--- src/rtl/ram_loader_pkg.sv ---
// ram_loader shared types: FSM states and error codes.
// Imported by the loader top.
package ram_loader_pkg;

  typedef enum logic [3:0] {
    IDLE,
    HDR_ADDR,
    HDR_CNT,
    FETCH,
    WRITE,
    WAIT_RESP,
    CHECK,
    DONE,
    ERROR
  } state_t;

  localparam int ERR_W = 2;

  typedef enum logic [ERR_W-1:0] {
    ERR_NONE  = 2'd0,
    ERR_ADDR  = 2'd1,
    ERR_LEN   = 2'd2,
    ERR_CKSUM = 2'd3
  } err_t;

  function automatic logic is_rd_state(input state_t s);
    return s inside {IDLE, HDR_ADDR, HDR_CNT, FETCH, CHECK};
  endfunction

endpackage

--- src/rtl/ram_loader_cksum.sv ---
// Running modulo-2^DATA_W sum of the image data words.
// Clear has priority over add.
module ram_loader_cksum #(
  parameter int DATA_W = 32
) (
  input  logic              clk_sys_i,
  input  logic              rst_sys_ni,
  input  logic              clear,
  input  logic              add_en,
  input  logic [DATA_W-1:0] data,
  output logic [DATA_W-1:0] sum
);

  always_ff @(posedge clk_sys_i or negedge rst_sys_ni) begin
    if (!rst_sys_ni) begin
      sum <= '0;
    end else if (clear) begin
      sum <= '0;
    end else if (add_en) begin
      sum <= sum + data;
    end
  end

endmodule

--- src/rtl/ram_loader.sv ---
// Boot image loader: streams a header + data image from an RX FIFO
// into memory, verifies the checksum and releases the core reset.
module ram_loader
  import ram_loader_pkg::*;
#(
  parameter int ADDR_W    = 32,
  parameter int DATA_W    = 32,
  parameter int MAX_WORDS = 16384,
  parameter bit CKSUM_EN  = 1'b1
) (
  input  logic                clk_sys_i,
  input  logic                rst_sys_ni,
  input  logic                restart_i,
  input  logic                fifo_empty_i,
  output logic                fifo_rd_o,
  input  logic                fifo_rvalid_i,
  input  logic [DATA_W-1:0]   fifo_data_i,
  output logic                mem_req_o,
  input  logic                mem_gnt_i,
  output logic                mem_we_o,
  output logic [ADDR_W-1:0]   mem_addr_o,
  output logic [DATA_W-1:0]   mem_wdata_o,
  output logic [DATA_W/8-1:0] mem_be_o,
  input  logic                mem_rvalid_i,
  output logic                core_rst_no,
  output logic                done_o,
  output logic                err_o,
  output logic [1:0]          err_code_o,
  output logic [ADDR_W-1:0]   words_o
);

  localparam int BYTES = DATA_W / 8;
  localparam int BSH   = $clog2(BYTES);
  localparam int CW    = $clog2(MAX_WORDS + 1);
  localparam int EW    = ADDR_W + DATA_W + 1;

  state_t          state;
  logic            rd_pend;
  logic [CW-1:0]   left_q;
  logic [DATA_W-1:0] sum;

  logic            rd_ok;
  logic            take;
  logic            ck_add;
  logic            len_bad;
  logic            span_bad;
  logic            mis_al;
  logic [EW-1:0]   end_addr;

  // One read in flight at most; the reply clears the pending flag.
  assign rd_ok = is_rd_state(state) & ~fifo_empty_i & ~rd_pend;
  assign take  = rd_pend & fifo_rvalid_i;

  assign ck_add = (state == FETCH) & take;

  assign mis_al  = fifo_data_i[BSH-1:0] != '0;
  assign len_bad = fifo_data_i > DATA_W'(MAX_WORDS);

  // Wide enough that base + N*BYTES never wraps.
  assign end_addr = EW'(mem_addr_o)
                  + (EW'(fifo_data_i) << BSH);
  assign span_bad = end_addr > (EW'(1) << ADDR_W);

  ram_loader_cksum #(
    .DATA_W (DATA_W)
  ) u_cksum (
    .clk_sys_i  (clk_sys_i),
    .rst_sys_ni (rst_sys_ni),
    .clear      (restart_i),
    .add_en     (ck_add),
    .data       (fifo_data_i),
    .sum        (sum)
  );

  always_ff @(posedge clk_sys_i or negedge rst_sys_ni) begin
    if (!rst_sys_ni) begin
      state       <= IDLE;
      rd_pend     <= 1'b0;
      left_q      <= '0;
      fifo_rd_o   <= 1'b0;
      mem_req_o   <= 1'b0;
      mem_we_o    <= 1'b0;
      mem_addr_o  <= '0;
      mem_wdata_o <= '0;
      mem_be_o    <= '0;
      core_rst_no <= 1'b0;
      done_o      <= 1'b0;
      err_o       <= 1'b0;
      err_code_o  <= ERR_NONE;
      words_o     <= '0;
    end else if (restart_i) begin
      state       <= IDLE;
      rd_pend     <= 1'b0;
      left_q      <= '0;
      fifo_rd_o   <= 1'b0;
      mem_req_o   <= 1'b0;
      mem_we_o    <= 1'b0;
      mem_be_o    <= '0;
      core_rst_no <= 1'b0;
      done_o      <= 1'b0;
      err_o       <= 1'b0;
      err_code_o  <= ERR_NONE;
      words_o     <= '0;
    end else begin
      fifo_rd_o <= rd_ok;
      if (rd_ok) begin
        rd_pend <= 1'b1;
      end else if (take) begin
        rd_pend <= 1'b0;
      end

      unique case (state)
        IDLE: begin
          if (rd_ok) state <= HDR_ADDR;
        end

        HDR_ADDR: begin
          if (take) begin
            mem_addr_o <= ADDR_W'(fifo_data_i);
            if (mis_al) begin
              state      <= ERROR;
              err_o      <= 1'b1;
              err_code_o <= ERR_ADDR;
            end else begin
              state <= HDR_CNT;
            end
          end
        end

        HDR_CNT: begin
          if (take) begin
            if (len_bad) begin
              state      <= ERROR;
              err_o      <= 1'b1;
              err_code_o <= ERR_LEN;
            end else if (span_bad) begin
              state      <= ERROR;
              err_o      <= 1'b1;
              err_code_o <= ERR_ADDR;
            end else if (fifo_data_i == '0) begin
              if (CKSUM_EN) begin
                state <= CHECK;
              end else begin
                state       <= DONE;
                done_o      <= 1'b1;
                core_rst_no <= 1'b1;
              end
            end else begin
              left_q <= CW'(fifo_data_i);
              state  <= FETCH;
            end
          end
        end

        FETCH: begin
          if (take) begin
            mem_wdata_o <= fifo_data_i;
            mem_req_o   <= 1'b1;
            mem_we_o    <= 1'b1;
            mem_be_o    <= '1;
            state       <= WRITE;
          end
        end

        WRITE: begin
          if (mem_gnt_i) begin
            mem_req_o <= 1'b0;
            mem_we_o  <= 1'b0;
            mem_be_o  <= '0;
            state     <= WAIT_RESP;
          end
        end

        WAIT_RESP: begin
          if (mem_rvalid_i) begin
            mem_addr_o <= mem_addr_o + ADDR_W'(BYTES);
            words_o    <= words_o + ADDR_W'(1);
            left_q     <= left_q - CW'(1);
            if (left_q != CW'(1)) begin
              state <= FETCH;
            end else if (CKSUM_EN) begin
              state <= CHECK;
            end else begin
              state       <= DONE;
              done_o      <= 1'b1;
              core_rst_no <= 1'b1;
            end
          end
        end

        CHECK: begin
          if (take) begin
            if (fifo_data_i == sum) begin
              state       <= DONE;
              done_o      <= 1'b1;
              core_rst_no <= 1'b1;
            end else begin
              state      <= ERROR;
              err_o      <= 1'b1;
              err_code_o <= ERR_CKSUM;
            end
          end
        end

        DONE: begin
          state <= DONE;
        end

        ERROR: begin
          state <= ERROR;
        end

        default: begin
          state <= IDLE;
        end
      endcase
    end
  end

endmodule

--- config.mk ---
export PLATFORM = ihp-sg13g2
export DESIGN_NAME = ram_loader
export DESIGN_NICKNAME = d
export VERILOG_FILES = /design/src/rtl/ram_loader_pkg.sv /design/src/rtl/ram_loader_cksum.sv /design/src/rtl/ram_loader.sv
export SDC_FILE = /design/constraint.sdc
export NUM_CORES = 1
export LEC_CHECK = 0
export BUFFER_PORTS_ARGS = -buffer_cell sg13g2_buf_2
export CAP_MARGIN = 5
export CELL_PAD_IN_SITES_DETAIL_PLACEMENT = 1
export CELL_PAD_IN_SITES_GLOBAL_PLACEMENT = 2
export CORE_AREA = 20 20 259 262
export DETAILED_ROUTE_END_ITERATION = 12
export DIE_AREA = 0 0 279 282
export PLACE_DENSITY = 0.9
export SLEW_MARGIN = 10
export SYNTH_ARGS = -nofsm -noshare
export SYNTH_HDL_FRONTEND = slang
export SYNTH_SLANG_ARGS = --single-unit
--- constraint.sdc ---
create_clock -name clk_sys_i -period 3.25 [get_ports clk_sys_i]
set_input_delay 0.65 -clock clk_sys_i [delete_from_list [all_inputs] [get_ports clk_sys_i]]
set_output_delay 0.65 -clock clk_sys_i [all_outputs]
set_load 0.05 [all_outputs]
--- ihp-sg13g2_excerpts/config.mk ---
# From ihp-sg13g2/config.mk (excerpt)
# The design's config.mk overrides what is set with ?=.
export DONT_USE_CELLS += \
sg13g2_lgcp_1 \
sg13g2_sighold \
sg13g2_slgcp_1 \
sg13g2_dfrbp_2
export IO_PLACER_V ?= Metal2
export IO_PLACER_H ?= Metal3
export CORE_MARGIN ?= 17.5
export PLACE_DENSITY ?= 0.65
export MIN_ROUTING_LAYER    ?= Metal2
export MAX_ROUTING_LAYER    ?= Metal5
--- ihp-sg13g2_excerpts/tech.lef ---
# From ihp-sg13g2/lef/sg13g2_tech.lef (excerpt)
LAYER Metal1
  TYPE ROUTING ;
  DIRECTION HORIZONTAL ;
  PITCH 0.42 ;
  WIDTH 0.16 ;
END Metal1
LAYER Metal2
  TYPE ROUTING ;
  DIRECTION VERTICAL ;
  PITCH 0.48 ;
  WIDTH 0.20 ;
END Metal2
LAYER Metal3
  TYPE ROUTING ;
  DIRECTION HORIZONTAL ;
  PITCH 0.42 ;
  WIDTH 0.20 ;
END Metal3
LAYER Metal4
  TYPE ROUTING ;
  DIRECTION VERTICAL ;
  PITCH 0.48 ;
  WIDTH 0.20 ;
END Metal4
LAYER Metal5
  TYPE ROUTING ;
  DIRECTION HORIZONTAL ;
  PITCH 0.42 ;
  WIDTH 0.20 ;
END Metal5
# From ihp-sg13g2/lef/sg13g2_stdcell.lef (excerpt)
SITE CoreSite
  CLASS CORE ;
  SIZE 0.48 BY 3.78 ;
END CoreSite
--- ihp-sg13g2_excerpts/setRC.tcl ---
# From ihp-sg13g2/setRC.tcl (excerpt)
# kohm/um and pF/um, for estimates until the routed wires are extracted.
set_layer_rc -layer Metal2 -resistance 2.53519E-03 -capacitance 1.69121E-04
set_layer_rc -layer Metal3 -resistance 1.54329E-03 -capacitance 1.82832E-04
set_layer_rc -layer Metal4 -resistance 6.31424E-04 -capacitance 1.66454E-04
set_layer_rc -layer Metal5 -resistance 6.84051E-04 -capacitance 8.57431E-05
set_wire_rc -signal -resistance 2.07259E-03 -capacitance 1.73072E-04
set_wire_rc -clock -resistance 2.48603E-03 -capacitance 1.44812E-04
--- ihp-sg13g2_excerpts/cells.lib ---
/* Excerpt of the cell library that the flow read, with its values unchanged. It holds, for a
   selection of cell families, the type with the most total area after synthesis of the first run.
   Some cells of the worst setup path after synthesis of the first run are included. Some of that
   path's arcs have their delay table, in full. The other tables are samples, cut to their first
   index points. Everything else is left out. */
/* ihp-sg13g2/lib/sg13g2_stdcell_typ_1p20V_25C.lib */
library (sg13g2_stdcell_typ_1p20V_25C) {
  delay_model : table_lookup;
  capacitive_load_unit (1,pf);
  leakage_power_unit : "1pW";
  time_unit : "1ns";
  voltage_unit : "1V";
  input_threshold_pct_fall : 50;
  input_threshold_pct_rise : 50;
  nom_temperature : 25;
  nom_voltage : 1.2;
  output_threshold_pct_fall : 50;
  output_threshold_pct_rise : 50;
  slew_lower_threshold_pct_fall : 20;
  slew_lower_threshold_pct_rise : 20;
  slew_upper_threshold_pct_fall : 80;
  slew_upper_threshold_pct_rise : 80;
  operating_conditions (sg13g2_stdcell_typ_1p20V_25C) {
    process : 1;
    temperature : 25;
    voltage : 1.2;
  }
  power_lut_template (POWER_7x7ds1) {
    variable_1 : input_transition_time;
    variable_2 : total_output_net_capacitance;
  }
  lu_table_template (TIMING_DELAY_7x7ds1) {
    variable_1 : input_net_transition;
    variable_2 : total_output_net_capacitance;
  }
  power_lut_template (passive_POWER_7x1ds1) {
    variable_1 : input_transition_time;
  }
  cell (sg13g2_a21oi_2) {
    area : 14.5152;
    pin (Y) {
      direction : "output";
      function : "!((A1*A2)+B1)";
      timing () {
        related_pin : "A1";
        timing_sense : negative_unate;
        timing_type : combinational;
        cell_fall (TIMING_DELAY_7x7ds1) {
          index_1 ("0.0186, 0.0966, 0.174, 0.3294, 0.6408, 1.263, 2.5074");
          index_2 ("0.001, 0.0468, 0.078, 0.1296, 0.216, 0.36, 0.6");
          values ( \
            "0.0360945, 0.133629, 0.197825, 0.303535, 0.480483, 0.774502, 1.26474", \
            "0.0637239, 0.17566, 0.240317, 0.346135, 0.522742, 0.817585, 1.30751", \
            "0.0806653, 0.212489, 0.280869, 0.38807, 0.564745, 0.85905, 1.34941", \
            "0.103948, 0.270867, 0.350547, 0.467041, 0.647822, 0.942339, 1.43191", \
            "0.136403, 0.357858, 0.45845, 0.598073, 0.801582, 1.10925, 1.60085", \
            "0.179835, 0.48178, 0.614215, 0.795996, 1.04603, 1.40259, 1.93011", \
            "0.237309, 0.647697, 0.831107, 1.07427, 1.40553, 1.85557, 2.48591" \
          );
        }
      }
    }
    pin (A1) {
      direction : "input";
      capacitance : 0.00581304;
      rise_capacitance : 0.00575811;
      fall_capacitance : 0.00586796;
    }
    pin (A2) {
      direction : "input";
      capacitance : 0.00608028;
      rise_capacitance : 0.00617136;
      fall_capacitance : 0.0059892;
    }
    pin (B1) {
      direction : "input";
      capacitance : 0.00564011;
      rise_capacitance : 0.00578165;
      fall_capacitance : 0.00549856;
    }
  }
  cell (sg13g2_buf_4) {
    area : 14.5152;
    pin (X) {
      direction : "output";
      function : "A";
      timing () {
        related_pin : "A";
        timing_sense : positive_unate;
        timing_type : combinational;
        cell_rise (TIMING_DELAY_7x7ds1) {
          index_1 ("0.0186, 0.0966, 0.174, 0.3294, 0.6408, 1.263, 2.5074");
          index_2 ("0.001, 0.0936, 0.156, 0.2592, 0.432, 0.72, 1.2");
          values ( \
            "0.0708627, 0.146472, 0.190494, 0.262318, 0.382614, 0.582578, 0.915767", \
            "0.112562, 0.189354, 0.233147, 0.305124, 0.425221, 0.625319, 0.958699", \
            "0.142069, 0.221334, 0.264958, 0.336668, 0.456993, 0.657009, 0.989728", \
            "0.186016, 0.270647, 0.313167, 0.384914, 0.504516, 0.704125, 1.03711", \
            "0.250398, 0.343617, 0.387176, 0.458528, 0.576566, 0.774763, 1.10751", \
            "0.343592, 0.452729, 0.497676, 0.567669, 0.685707, 0.882699, 1.21466", \
            "0.476174, 0.609273, 0.659483, 0.731131, 0.84833, 1.04444, 1.3752" \
          );
        }
      }
    }
    pin (A) {
      direction : "input";
      capacitance : 0.00370215;
      rise_capacitance : 0.0038592;
      fall_capacitance : 0.00354511;
    }
  }
  cell (sg13g2_dfrbpq_1) {
    area : 48.9888;
    cell_leakage_power : 510.516;
    pin (Q) {
      direction : "output";
      function : "IQ";
    }
    pin (CLK) {
      direction : "input";
      capacitance : 0.00276968;
      rise_capacitance : 0.00296935;
      fall_capacitance : 0.00253673;
      internal_power () {
        rise_power (passive_POWER_7x1ds1) {
          index_1 ("0.0186, 0.0966");
          values ( \
            "0.0110468, 0.0106605" \
          );
        }
      }
    }
    pin (D) {
      direction : "input";
      capacitance : 0.00141962;
      rise_capacitance : 0.00140953;
      fall_capacitance : 0.00142972;
    }
    pin (RESET_B) {
      direction : "input";
      capacitance : 0.00508666;
      rise_capacitance : 0.00509659;
      fall_capacitance : 0.00507838;
    }
    ff (IQ,IQN) {
      clear : "RESET_B'";
      clocked_on : "CLK";
      next_state : "D";
    }
  }
  cell (sg13g2_nor2_1) {
    area : 7.2576;
    cell_leakage_power : 82.9235;
    pin (Y) {
      direction : "output";
      function : "!(A+B)";
    }
    pin (A) {
      direction : "input";
      capacitance : 0.00304068;
      rise_capacitance : 0.00301218;
      fall_capacitance : 0.00306918;
    }
    pin (B) {
      direction : "input";
      capacitance : 0.00291906;
      rise_capacitance : 0.00299277;
      fall_capacitance : 0.00284534;
    }
  }
  cell (sg13g2_nor4_1) {
    area : 10.8864;
    pin (Y) {
      direction : "output";
      function : "!(A+B+C+D)";
      timing () {
        related_pin : "B";
        timing_sense : negative_unate;
        timing_type : combinational;
        cell_rise (TIMING_DELAY_7x7ds1) {
          index_1 ("0.0186, 0.0966, 0.174, 0.3294, 0.6408, 1.263, 2.5074");
          index_2 ("0.001, 0.0234, 0.039, 0.0648, 0.108, 0.18, 0.3");
          values ( \
            "0.110973, 0.377816, 0.561058, 0.863887, 1.37066, 2.21586, 3.62286", \
            "0.136035, 0.404107, 0.587948, 0.891238, 1.39861, 2.24406, 3.65119", \
            "0.152795, 0.425111, 0.609337, 0.912966, 1.42021, 2.26533, 3.6744", \
            "0.176436, 0.465207, 0.650311, 0.954239, 1.46609, 2.30749, 3.71512", \
            "0.20601, 0.536736, 0.730395, 1.03846, 1.54689, 2.39279, 3.80151", \
            "0.242056, 0.649116, 0.865109, 1.19216, 1.71385, 2.56176, 3.97013", \
            "0.303205, 0.820733, 1.07775, 1.44935, 2.01475, 2.89457, 4.31428" \
          );
        }
      }
    }
    pin (A) {
      direction : "input";
      capacitance : 0.00298675;
      rise_capacitance : 0.0029524;
      fall_capacitance : 0.00302109;
    }
    pin (B) {
      direction : "input";
      capacitance : 0.003003;
      rise_capacitance : 0.00299387;
      fall_capacitance : 0.00301212;
    }
    pin (C) {
      direction : "input";
      capacitance : 0.00297233;
      rise_capacitance : 0.00298617;
      fall_capacitance : 0.00295848;
    }
    pin (D) {
      direction : "input";
      capacitance : 0.00283259;
      rise_capacitance : 0.00292446;
      fall_capacitance : 0.00274073;
    }
  }
  cell (sg13g2_o21ai_1) {
    area : 9.072;
    cell_leakage_power : 126.64;
    pin (Y) {
      direction : "output";
      function : "!((A1+A2)*B1)";
      internal_power () {
        related_pin : "B1";
        rise_power (POWER_7x7ds1) {
          index_1 ("0.0186, 0.0966");
          index_2 ("0.001, 0.0234, 0.039");
          values ( \
            "0.00172614, 0.00224959, 0.00224182", \
            "0.00156982, 0.00200902, 0.00204874" \
          );
        }
      }
    }
    pin (A1) {
      direction : "input";
      capacitance : 0.00337155;
      rise_capacitance : 0.00346418;
      fall_capacitance : 0.00327892;
    }
    pin (A2) {
      direction : "input";
      capacitance : 0.0033406;
      rise_capacitance : 0.00352754;
      fall_capacitance : 0.00315366;
    }
    pin (B1) {
      direction : "input";
      capacitance : 0.00320963;
      rise_capacitance : 0.00329962;
      fall_capacitance : 0.00311964;
    }
  }
  cell (sg13g2_xnor2_1) {
    area : 14.5152;
    cell_leakage_power : 194.767;
    pin (Y) {
      direction : "output";
      function : "!(A^B)";
    }
    pin (A) {
      direction : "input";
      capacitance : 0.00562179;
      rise_capacitance : 0.00565498;
      fall_capacitance : 0.0055886;
    }
    pin (B) {
      direction : "input";
      capacitance : 0.00508831;
      rise_capacitance : 0.00510961;
      fall_capacitance : 0.00506701;
    }
  }
}
# Yosys cells after proc, flatten, opt, wreduce, memory -nomap -nowiden
# Cells that the tools add are included.
# W data, S select, Z words.
# word_totals
reg_bits	158
inputBits	39
out_inout_bits	108
# classes
add_sub_neg	5
magnitude_cmp	2
eq_ne	25
muxes	64
bitwise	7
n_reduce_logical	23
# ops
cell	n
$mux W32	7
$mux W15	6
$pmux W32 S2	1
$mux W4	15
$ne A3 B3 Y1 const B	12
$pmux W4 S9	1
$add A32 B34 Y35	1
$gt A35 B33 Y1 const B	1
$add A32 B1 Y32 const B	1
$add A32 B3 Y32 const B	1
$add A32 B32 Y32	1
$eq A32 B32 Y1	1
$gt A32 B15 Y1 const B	1
$logic_not A32 Y1	1
$pmux W15 S2	1
$mux W1	19
$eq A4 B3 Y1 const B	4
$mux W2	8
$reduce_bool A2 Y1	8
$ne A15 B1 Y1 const B	1
$sub A15 B1 Y15 const B	1
$reduce_and A7 Y1	2
$reduce_and A3 Y1	3
$reduce_bool A3 Y1	3
18 further kinds	26

# Depth between registers and ports, before layout
# Gate-level depths: netlist of the first run.
# depth
ltp_word	7
ltp_mapped	19
depth_no_buf	14

# Cells and area by module
# From an unflattened synthesis of the first run, not the netlist that was laid out.
# hier_totals
hier_cells	1733
area_unflattened_um2	23188.2
# by_module_without_submodules
module	instances	cells_each	area_each_um2
ram_loader	1	1290	17625.6
ram_loader_cksum	1	443	5562.6

# Least setup slack after synthesis of the first run
# Ideal clock, no wire load.
# synth_timing
path_kind	in2reg
startpoint	in fifo_data_i[16]
endpoint	reg left_q[14]
setup_ns	0.126
t_arrival_ns	2.675
t_required_ns	3.124
path_slack_ns	0.449
stages	17
cell_sequence	buf_4 -> xor2_1 -> nand4_1 -> or2_1 -> or3_1 -> o21ai_1 -> buf_4 -> a21oi_2 -> nor4_1 -> nand4_1 -> nor4_2 -> a221oi_1 -> nand2b_1 -> buf_8 -> buf_16 -> o21ai_1 -> a21oi_1
# synth_via
elab_chain_len	4
# synth_lines
element	line	rtl
start, declared	ram_loader.sv:17	input logic [DATA_W-1:0] fifo_data_i,
$add A32 B34 Y35	ram_loader.sv:61	+ (EW'(fifo_data_i) << BSH);
$gt A35 B33 Y1	ram_loader.sv:62	assign span_bad = end_addr > (EW'(1) << ADDR_W);
$ne A3 B3 Y1 (no source line)	-	
$reduce_and A6 Y1 (no source line) *	-	
end signal, assigned	ram_loader.sv:149	left_q <= CW'(fifo_data_i);
end signal, assigned	ram_loader.sv:178	left_q <= left_q - CW'(1);
end, declared	ram_loader.sv:39	logic [CW-1:0] left_q;
# Mark *: on every way between the ends. The rest lies on a longest branch, timed or not.
# A chain may end at the register's enable or synchronous reset.

# Worst setup path in the final report of the first run
# layout_timing
startpoint	in fifo_data_i[15]
endpoint	reg state[1]
# layout_via
elab_chain_len	7
# layout_lines
element	line	rtl
$add A32 B34 Y35	ram_loader.sv:61	
$gt A35 B33 Y1	ram_loader.sv:62	
$mux W4	ram_loader.sv:136	end else if (span_bad) begin
$mux W4	ram_loader.sv:132	if (len_bad) begin
$mux W4	ram_loader.sv:131	if (take) begin
$pmux W4 S9 *	ram_loader.sv:112	unique case (state)
$mux W4 *	ram_loader.sv:91	end else if (restart_i) begin
end signal, assigned	ram_loader.sv:92	state <= IDLE;
end signal, assigned	ram_loader.sv:114	if (rd_ok) state <= HDR_ADDR;
end signal, assigned	ram_loader.sv:133	state <= ERROR;
end, declared	ram_loader.sv:37	state_t state;
# Mark *: on every way between the ends. The rest lies on a longest branch, timed or not. The select of a mux whose other input is x is not followed.

# Cells and area after synthesis of the first run, for the excerpt's cell types
# synth_cell_usage
cell_type	n	area_um2
dfrbpq_1	154	7544.3
o21ai_1	163	1478.7
nor2_1	173	1255.6
xnor2_1	87	1262.8
nor4_1	29	315.7
buf_4	8	116.1
a21oi_2	4	58.1
other types (30)	945	9399.1
total	1563	21430.4

# Slew, load and delay along the worst setup path after synthesis of the first run
# Ideal clock, no wire load.
# synth_launch
path_kind	in2reg
input_arrival_ns	0.6500
# synth_arcs
cell_type	arc	edge_in_out	input_transition_ns	fanout	output_load_pF	cell_delay_ns	t_out_ns
buf_4	A to X	rise to rise	0.0000	10	0.0388	0.0916	0.7416
xor2_1	A to X	rise to rise	0.0544	5	0.0150	0.1722	0.9138
nand4_1	D to Y	rise to fall	0.1619	2	0.0083	0.1846	1.0984
or2_1	A to X	fall to fall	0.1402	2	0.0055	0.1469	1.2453
or3_1	C to X	fall to fall	0.0369	2	0.0054	0.1340	1.3792
o21ai_1	A2 to Y	fall to rise	0.0424	1	0.0039	0.0879	1.4671
buf_4	A to X	rise to rise	0.0779	7	0.0225	0.1203	1.5874
a21oi_2	A1 to Y	rise to fall	0.0416	1	0.0030	0.0487	1.6361
nor4_1	B to Y	fall to rise	0.0348	1	0.0031	0.1415	1.7776
nand4_1	D to Y	rise to fall	0.1173	1	0.0054	0.1490	1.9266
nor4_2	D to Y	fall to rise	0.1011	4	0.0124	0.1572	2.0838
a221oi_1	A2 to Y	rise to fall	0.1708	2	0.0077	0.1452	2.2290
nand2b_1	A_N to Y	fall to fall	0.1084	1	0.0084	0.1299	2.3589
buf_8	A to X	fall to fall	0.0645	8	0.0382	0.0981	2.4570
buf_16	A to X	fall to fall	0.0312	10	0.0322	0.0747	2.5317
o21ai_1	A1 to Y	fall to rise	0.0224	1	0.0030	0.0822	2.6139
a21oi_1	A1 to Y	rise to fall	0.0705	1	0.0014	0.0609	2.6747
# synth_path_end
t_arrival_ns	2.6747
t_required_ns	3.1239
path_slack_ns	0.4492

==> impl_metrics.csv, run 1 <==
group,metric,value,unit
cts,cts_max_path_buffers,3,
cts,cts_resized,0,
setup_path,path_max_fanout,7,
drt,drt_iter0_markers,701,
placed_design,placed_area,22900,um2
yosys,synth_area,21430,um2
placed_design,gp_congestion,0.5384,
floorplan,ioPinCount,147,
timing,fin_crit_sh,93.73,%
setup_path,critPathRequiredTime,3.49,ns
setup_path,critPathCaptureType,"flop",
cts,cts_buffers,49,
power,vdd_drop_max,5.881,mV
yosys,synthesis.nets,1602,
placed_design,io_buffers,146,
cells_and_area,layout_commonest_cell,"buf_1",
setup_path,worstPathArrival,3.29,ns
setup_path,startpoint_type,"primary input",
timing,maxSlewHeadroom,74.06,%
timing,report.final.slew_viol_count,0,
drt,dr_total_vias,12078,
cells_and_area,layout.core_utilization,43.04,%
cts,clk_latency,0.38,ns
yosys,synth_area_leaders,"dfrbpq_1 (35%), o21ai_1 (6.9%), xnor2_1 (5.9%), nor2_1 (5.9%), a21oi_1 (5.1%)",
outcome,violations,"max-fanout violations",
cells_and_area,layout_common_cells,"buf_1 (177), nor2_1 (173), buf_2 (165)",
power,powerDensity,319.1,nW/um2
drt,ant_nets,0,
timing,fin_worst_skew,0.01072,ns
timing,fin_tns_setup,0,ns
cells_and_area,diodes,0,
global_routing,grt_usage,9.562,%
floorplan,core_area,56810,um2
floorplan,die_area,78680,um2
yosys,netlist_instances,1563,
cells_and_area,layout-drive-gt1-share,12.75,%
drt,drc,0,
cts,clk_pin_slew_worst_paths,0.03,ns
cts,cts_root_buf,"buf_8",
drt,wl_per_cell,32.03,um
drt,totalWireLength,58.04,mm
cts,cts_sinks,154,
floorplan,rows,63,
yosys,yosys.area.top_type,"dfrbpq_1",
yosys,synth_top_area_share,35.20,%
yosys,ys_seq_area_share,35.20,%
cts,cts_htree_levels,5,
power,p_total,7.804,mW
yosys,syn_area_per_cell,13.71,um2
global_routing,grt_overflow,0,
timing,drv_fanout,1,
global_routing,grt_pass1_wl,88.86,mm
yosys,synth-main-ff-cell,"dfrbpq_1",
power,total_leakage_power,1971,nW
timing,setup_viol,0,
job,cap_violations,0,
setup_path,cp_slowest_cell,"nand4_1",
yosys,synth.distinct_cells,37,
yosys,synth_warnings,1,
cells_and_area,stdcell_count,1812,
floorplan,n_tap_cell,0,
cells_and_area,fin_nets,1847,
global_routing,grt_max_degree,17,
setup_path,critical_path_class,"in -> reg",
drt,firstDrtPassIters,5,
setup_path,slowest_delay,0.29,ns
setup_path,path_buf_inv,4,
setup_path,crit_family,"simple AND/OR/NAND/NOR gates",
cells_and_area,final_cell_area,24450,um2
global_routing,grt_pass1_vias,12267,
placed_design,post-dp-hpwl,46.20,mm
yosys,ys_seq_elements,154,
outcome,outcome,"finished, violations left",
floorplan,die_h,282,um
cells_and_area,fillCellCount,4100,
setup_path,crit_cells,17,
floorplan,die_x,279,um
drt,via_per_inst,6.666,
timing,tightest_slew,0.6503,ns
timing,grt_setup_unrepaired,"no",
cells_and_area,area_delta_synth_final,14.10,%
floorplan,initial_core_util,37.72,%
timing,fin_crit,3.046,ns
global_routing,antenna_found_initial,0,
timing,hold_viol_final,0,
min_path,hp-class,"reg -> reg",
min_path,whs_path_depth,2,
setup_path,cp_cell_sequence,"buf_2 -> xor2_1 -> buf_1 -> a221oi_1 -> o21ai_1 -> nor4_1 -> and4_1 -> nand4_1 -> nor4_1 -> nand4_1 -> nor4_2 -> buf_2 -> buf_1 -> a21oi_1 -> or3_1 -> a21o_1 -> a221oi_1",
timing,clock.fmax,328.3,MHz
setup_path,ff2ff_path_depth,17,
placed_design,dp_cells,1755,
cts,cts_tree,"built",
[final timing paths]
kind,slack (ns),to,startpoint
min in group asynchronous,0.56,words_o[25],rst_sys_ni
max in group asynchronous,1.82,mem_wdata_o[8],rst_sys_ni
max,0.20,state[1],fifo_data_i[15]
min,0.31,err_code_o[0],err_code_o[0]
min reg2reg,0.31,err_code_o[0],err_code_o[0]
max reg2reg,0.21,state[1],mem_addr_o[16]
[metrics by stage]
stage,setup slack [ns],hold WS (ns)
6_report,0.2038,0.3058
5_1_grt,0.01365,0.3159
4_1_cts,0.2104,0.3054
3_5_place_dp,-0.1475,0.2942
3_3_place_gp,-0.1249,0.2842
2_1_floorplan,0.4492,0.2788
[power by group]
group | switching, mW | internal, mW | total (mW)
Combinational | 1.62 | 0.821 | 2.44
Clock | 0.722 | 1.47 | 2.19
Sequential | 0.231 | 2.95 | 3.18
[cell type report]
class | instances | area (um2) | share of cell area, %
clock buffer | 49 | 1504 | 6.151
clock inverter | 6 | 32.66 | 0.1336
inverter | 66 | 361.1 | 1.477
timing repair buffer | 345 | 2834 | 11.59
multi-input combinational | 1192 | 12180 | 49.80
sequential | 154 | 7544 | 30.85
[registers in the layout (all words and copies together), names as in the netlist]
register,flops
mem_addr_o,32
mem_wdata_o,32
u_cksum.sum,32
words_o,32
left_q,15
state,4
err_code_o,2
done_o,1
err_o,1
fifo_rd_o,1
mem_be_o,1
rd_pend,1
[what timing repair did]
item / in CTS / in global routing
endpoints found under the setup margin: 0 / 8
setup buffers: 0 / 2
hold buffers: 0 / 0
[metal layers]
layer | global-route usage, % | vias up | wire [um]
Metal1 | - | 5980 | -
Metal2 | 23.57 | 5792 | 30160
Metal3 | 15.22 | 302 | 25800
Metal4 | 0.2530 | 4 | 2062
Metal5 | 0 | - | 12
[worst min-delay path, delay by kind of cell (launching register included)]
family | cells | cell delay [ns]
DFF | 1 | 0.18
AOI/OAI and AO/OA | 1 | 0.06
buffers and inverters | 1 | 0.03
[cells in the mapped netlist (30+ instances only)]
library cell	n
a21o_1	30
nand2b_1	31
a22oi_1	35
xnor2_1	87
nand2_1	120
nand3_1	52
buf_1	111
dfrbpq_1	154
o21ai_1	163
or2_1	34
mux2_1	44
nor3_1	43
xor2_1	48
inv_1	65
nor2_1	173
a21oi_1	121
[cell families (layout without fill, tap and decap cells)]
family	Yosys count	after routing	synth area share, %
simple gates	633	633	26.27
compound gates	380	380	17.67
buf+inv	217	466	7.984
flops	154	154	35.20
xor+xnor	135	135	9.144
mux	44	44	3.725
Power figures use the tool's default switching activity.
==> run 2, diff against run 1 <==
CORE_AREA = 20 20 269 272   (was 20 20 259 262)
DIE_AREA = 0 0 289 292   (was 0 0 279 282)
PLACE_DENSITY = 0.87   (was 0.9)
clock period = 2.5 ns   (was 3.25 ns; I/O delays follow)
==> impl_metrics.csv, run 2 (synthesis results as in run 1) <==
group,metric,value,unit
cells_and_area,final_cell_area,26850,um2
timing,report.final.slew_viol_count,0,
drt,wl_per_cell,30.88,um
timing,setup_viol,30,
cells_and_area,layout_common_cells,"buf_1 (375), buf_2 (190), nor2_1 (170)",
drt,firstDrtPassIters,5,
floorplan,rows,65,
drt,drc,0,
cts,clk_latency,0.39,ns
power,total_leakage_power,2056,nW
drt,via_per_inst,6.327,
min_path,whs_path_depth,2,
timing,tightest_slew,0.4893,ns
power,powerDensity,397.2,nW/um2
timing,grt_setup_unrepaired,"yes",
setup_path,path_max_fanout,8,
floorplan,ioPinCount,147,
min_path,hp-start,"err_o",
global_routing,grt_usage,9.623,%
power,vdd_drop_max,4.812,mV
setup_path,ff2ff_path_depth,19,
timing,fin_hold_ws,0.3074,ns
timing,fin_crit,2.825,ns
setup_path,r2r_end,"left_q[5]",
placed_design,io_buffers,146,
timing,fin_worst_skew,0.02586,ns
setup_path,startpoint_type,"primary input",
outcome,violations,"max-fanout violations, negative setup slack",
drt,ant_nets,0,
timing,fin_crit_sh,113.0,%
floorplan,die_area,84390,um2
floorplan,n_tap_cell,0,
cts,cts_root_buf,"buf_8",
outcome,outcome,"finished, violations left",
drt,dr_total_vias,13009,
setup_path,critPathRequiredTime,2.74,ns
setup_path,critical_path_class,"in -> reg",
cts,cts_hold_buf,0,
setup_path,cp_slowest_cell,"and4_1",
cells_and_area,area_delta_synth_final,25.30,%
cts,cts_tree,"built",
global_routing,grt_max_degree,17,
cts,cts_buffers,49,
setup_path,slowest_delay,0.19,ns
floorplan,die_h,292,um
setup_path,path_buf_inv,6,
timing,drv_fanout,1,
setup_path,r2r_start,"mem_addr_o[3]",
placed_design,dp_cells,1963,
cells_and_area,stdcell_count,2056,
cells_and_area,layout_commonest_cell,"buf_1",
min_path,hp-class,"reg -> reg",
floorplan,initial_core_util,35.08,%
cells_and_area,fillCellCount,4557,
global_routing,grt_pass1_vias,13340,
cells_and_area,layout.core_utilization,43.96,%
drt,drt_iter0_markers,888,
timing,clock.fmax,354.0,MHz
cts,clk_pin_slew_worst_paths,0.03,ns
setup_path,cp_cell_sequence,"buf_2 -> buf_2 -> and2_1 -> o21ai_1 -> a221oi_1 -> o21ai_1 -> nor4_2 -> and4_1 -> nand4_1 -> nor4_2 -> nand4_1 -> buf_2 -> nor4_2 -> buf_2 -> a221oi_1 -> nand2b_1 -> buf_4 -> buf_8 -> o21ai_1 -> a21oi_2",
setup_path,worstPathArrival,3.07,ns
setup_path,critPathCaptureType,"flop",
placed_design,post-dp-hpwl,50.32,mm
drt,totalWireLength,63.48,mm
global_routing,grt_overflow,0,
cells_and_area,fin_nets,2091,
setup_path,path_common_cell,"buf_2",
global_routing,antenna_found_initial,0,
global_routing,grt_pass1_wl,95.13,mm
cells_and_area,layout-drive-gt1-share,16.34,%
min_path,hold_end,"err_o",
cts,cts_sinks,154,
setup_path,reg2reg_slack,-0.31,ns
timing,hold_viol_final,0,
floorplan,core_area,61090,um2
cells_and_area,diodes,0,
job,cap_violations,0,
cts,cts_max_path_buffers,3,
placed_design,gp_congestion,0.5462,
setup_path,crit_family,"simple AND/OR/NAND/NOR gates",
timing,fin_ws,-0.3249,ns
floorplan,die_x,289,um
setup_path,worstSetupStartpoint,"fifo_data_i[14]",
cts,cts_htree_levels,5,
timing,maxSlewHeadroom,80.49,%
placed_design,placed_area,24490,um2
run 2: cell types whose count changed in the layout (fill, tap and decap cells not counted), moves of 11 or more:
cell | before | now
a21oi_1 | 121 | 99
buf_1 | 177 | 375
dfrbpq_1 | 154 | 143
dfrbpq_2 | 0 | 11
a21oi_2 | 4 | 26
buf_8 | 34 | 46
buf_2 | 165 | 190
run 2: what timing repair did:
| action | in CTS | in global routing |
|---|---|---|
| setup buffers | 27 | 17 |
| pin swaps | 41 | 64 |
| endpoints found under the setup margin | 34 | 43 |
| resized for setup | 55 | 54 |
run 2: worst min-delay path, cell delays in order, from the launching register on:
cell and delay, ns:
dfrbpq_1 0.19, nand2b_1 0.05, o21ai_1 0.04
run 2: routing by layer:
layer / GRT usage, % / wire, um / share of wire (%) / vias to the layer above
Metal5: 0 / 18 / 0.028 / -
Metal4: 0.5076 / 2673 / 4.2 / 2
Metal3: 15.01 / 27500 / 43 / 338
Metal1: - / - / - / 6482
Metal2: 24.01 / 33290 / 52 / 6187
run 2: worst max-delay path by stage:
stage                  to  cells past startpoint  slack [ns]
2_1_floorplan  left_q[14]                     17       -0.12
3_3_place_gp   left_q[13]                     19       -0.78
3_5_place_dp    left_q[2]                     19       -0.84
4_1_cts         left_q[5]                     19       -0.24
5_1_grt         left_q[5]                     18       -0.45
6_report        left_q[5]                     20       -0.32
run 2: metrics by stage:
step                      worst slack, ns  power [mW]  TNS [ns]
after detailed placement          -0.8372       7.653    -25.71
after CTS                         -0.2422       10.60    -4.374
after global routing              -0.4527       11.17    -10.64
after floorplan                   -0.1220       6.364    -1.410
final                             -0.3249       10.67    -6.509
after global placement            -0.7789       7.545    -22.51
run 2: final cells by class:
class	instances	area [um2]	area share (%)
Multi-Input combinational cell	1192	12420	46.24
Sequential cell	154	7564	28.17
Timing Repair Buffer	589	4973	18.52
Clock buffer	49	1504	5.601
Inverter	66	362.9	1.351
Clock inverter	6	32.66	0.1216
run 2: where the power goes:
part	total [mW]	internal, mW	switching, mW
clock network	2.86	1.91	0.952
logic	3.71	1.40	2.31
registers	4.10	3.84	0.257
==> run 3, diff against run 2 <==
CELL_PAD_IN_SITES_DETAIL_PLACEMENT = default   (was 1)
CELL_PAD_IN_SITES_GLOBAL_PLACEMENT = default   (was 2)
CORE_AREA = 20 20 219 222   (was 20 20 269 272)
DIE_AREA = 0 0 239 242   (was 0 0 289 292)
RECOVER_POWER = 100   (was default)
==> impl_metrics.csv, run 3 (synthesis results as in run 1) <==
group,metric,value,unit
floorplan,n_tap_cell,0,
floorplan,die_x,239,um
cells_and_area,final_cell_area,26420,um2
cts,clk_latency,0.38,ns
drt,wl_per_cell,27.97,um
cells_and_area,area_delta_synth_final,23.28,%
cells_and_area,diodes,0,
floorplan,rows,52,
drt,totalWireLength,57.18,mm
power,p_total,10.48,mW
drt,dr_total_vias,13804,
timing,setup_viol,41,
global_routing,grt_usage,12.37,%
setup_path,worstPathArrival,3.08,ns
min_path,hp-start,"err_o",
power,power_frac_seq,38.9,%
setup_path,critical_path_class,"reg -> reg",
setup_path,critPathRequiredTime,2.74,ns
global_routing,grt_pass1_vias,12570,
cells_and_area,layout_common_cells,"buf_1 (485), nor2_1 (170), o21ai_1 (163)",
timing,maxSlewHeadroom,82.09,%
cts,cts_buffers,49,
job,cap_violations,0,
drt,via_per_inst,6.753,
power,power.switching,3.439,mW
cts,cts_max_path_buffers,3,
power,clockPowerShare,26.8,%
power,internal_power,7.044,mW
timing,clock.fmax,351.7,MHz
setup_path,ff2ff_path_depth,20,
placed_design,gp_congestion,0.5769,
setup_path,reg2reg_slack,-0.34,ns
timing,grt_setup_unrepaired,"yes",
timing,hold_viol_final,0,
timing,drv_fanout,1,
outcome,violations,"max-fanout violations, negative setup slack",
outcome,outcome,"finished, violations left",
timing,fin_ws,-0.3434,ns
cells_and_area,layout.core_utilization,67.64,%
cells_and_area,layout_commonest_cell,"buf_1",
floorplan,die_area,57840,um2
drt,drt_iter0_markers,1291,
floorplan,initial_core_util,54.87,%
cts,cts_tree,"built",
timing,report.final.slew_viol_count,0,
min_path,hp-class,"reg -> reg",
power,vdd_drop_max,11.14,mV
global_routing,grt_overflow,0,
placed_design,io_buffers,146,
timing,fin_hold_ws,0.3069,ns
cells_and_area,fin_nets,2079,
placed_design,post-dp-hpwl,43.03,mm
global_routing,grt_max_degree,17,
setup_path,path_max_fanout,7,
timing,fin_crit_sh,113.7,%
cts,cts_root_buf,"buf_8",
cts,cts_hold_buf,0,
power,p_sw_share,32.80,%
floorplan,core_area,39060,um2
placed_design,placed_area,24340,um2
cts,cts_htree_levels,5,
cts,clk_pin_slew_worst_paths,0.03,ns
placed_design,dp_worst_setup_slack,-0.5763,ns
drt,drc,0,
timing,tightest_slew,0.4491,ns
power,powerDensity,396.8,nW/um2
drt,ant_nets,0,
global_routing,antenna_found_initial,0,
timing,fin_crit,2.843,ns
setup_path,critPathCaptureType,"flop",
cts,cts_sinks,154,
timing,fin_worst_skew,0.01374,ns
global_routing,grt_pass1_wl,85.22,mm
setup_path,r2r_start,"mem_addr_o[16]",
setup_path,startpoint_type,"flop",
min_path,hold_end,"err_o",
cells_and_area,layout-drive-gt1-share,9.344,%
drt,firstDrtPassIters,5,
power,total_leakage_power,973.8,nW
power,pwr-share-comb,34.4,%
floorplan,ioPinCount,147,
setup_path,r2r_end,"left_q[2]",
floorplan,die_h,242,um
min_path,whs_path_depth,2,
==> run 3: changes by cell type in the layout (fill, tap and decap cells not counted), moves of 3 or more <==
cell / before / now
nand2_2: 9 / 6
buf_2: 190 / 74
nor3_1: 40 / 44
dfrbpq_2: 11 / 7
nor3_2: 6 / 2
buf_1: 375 / 485
buf_4: 9 / 5
a21oi_2: 26 / 20
buf_8: 46 / 43
a21oi_1: 99 / 105
dfrbpq_1: 143 / 147
nand2_1: 111 / 114
==> run 3: stage by stage <==
step                instances  TNS (ns)
finish                   2044    -8.693
global route             2044    -16.50
CTS                      2021    -2.818
detailed placement       1940    -16.56
global placement         1940    -12.61
floorplan                1563    -1.410
==> run 3: area by class of cell <==
class,count,area (um2)
clock buffer,49,1504
inverter,66,361.1
sequential,154,7557
fill,1833,12640
clock inverter,6,32.66
timing repair buffer,577,4636
multi-input combinational,1192,12330
==> run 3: repair_timing <==
action,4_1_cts,5_1_grt
pin swaps,45,44
resized for setup,34,53
setup buffers,26,24
setup endpoints to repair,28,43
==> run 3: worst max path at each step <==
stage	start	end	slack (ns)	cells after the start
after global placement	fifo_data_i[14]	left_q[11]	-0.47	19
after global routing	mem_addr_o[17]	left_q[2]	-0.59	20
after CTS	mem_addr_o[17]	left_q[14]	-0.19	19
after floorplan	fifo_data_i[15]	left_q[14]	-0.12	17
after detailed placement	fifo_data_i[8]	left_q[14]	-0.58	18
final	mem_addr_o[16]	left_q[2]	-0.34	20
==> run 3: worst max-delay path, cell delays in order, from the launching register on <==
cell      delay [ns]
dfrbpq_1        0.20
a21o_1          0.13
a221oi_1        0.20
o21ai_1         0.13
buf_1           0.09
a21o_1          0.12
a221oi_1        0.21
o21ai_1         0.12
buf_2           0.14
buf_1           0.08
and4_1          0.08
nor4_2          0.09
nand4_1         0.16
nor4_2          0.17
buf_2           0.13
a221oi_1        0.07
buf_2           0.12
nand2b_2        0.15
buf_2           0.11
o21ai_1         0.11
a21oi_1         0.09
==> run 3: metal layers <==
layer,routed length [um],track usage [%],vias up
Metal1,-,-,6444
Metal2,26530,31.30,6328
Metal3,24120,18.70,1015
Metal4,6400,1.060,17
Metal5,132,0,-
==> run 3: power groups by stage <==
| stage | Clock, mW | Sequential [mW] | Combinational, mW |
|---|---|---|---|
| after global placement | 0 | 4.08 | 3.34 |
| final | 2.81 | 4.08 | 3.60 |
| after global routing | 2.93 | 4.12 | 3.86 |
| after floorplan | 0 | 4.52 | 1.84 |
| after detailed placement | 0 | 4.10 | 3.42 |
| after CTS | 2.81 | 4.08 | 3.56 |
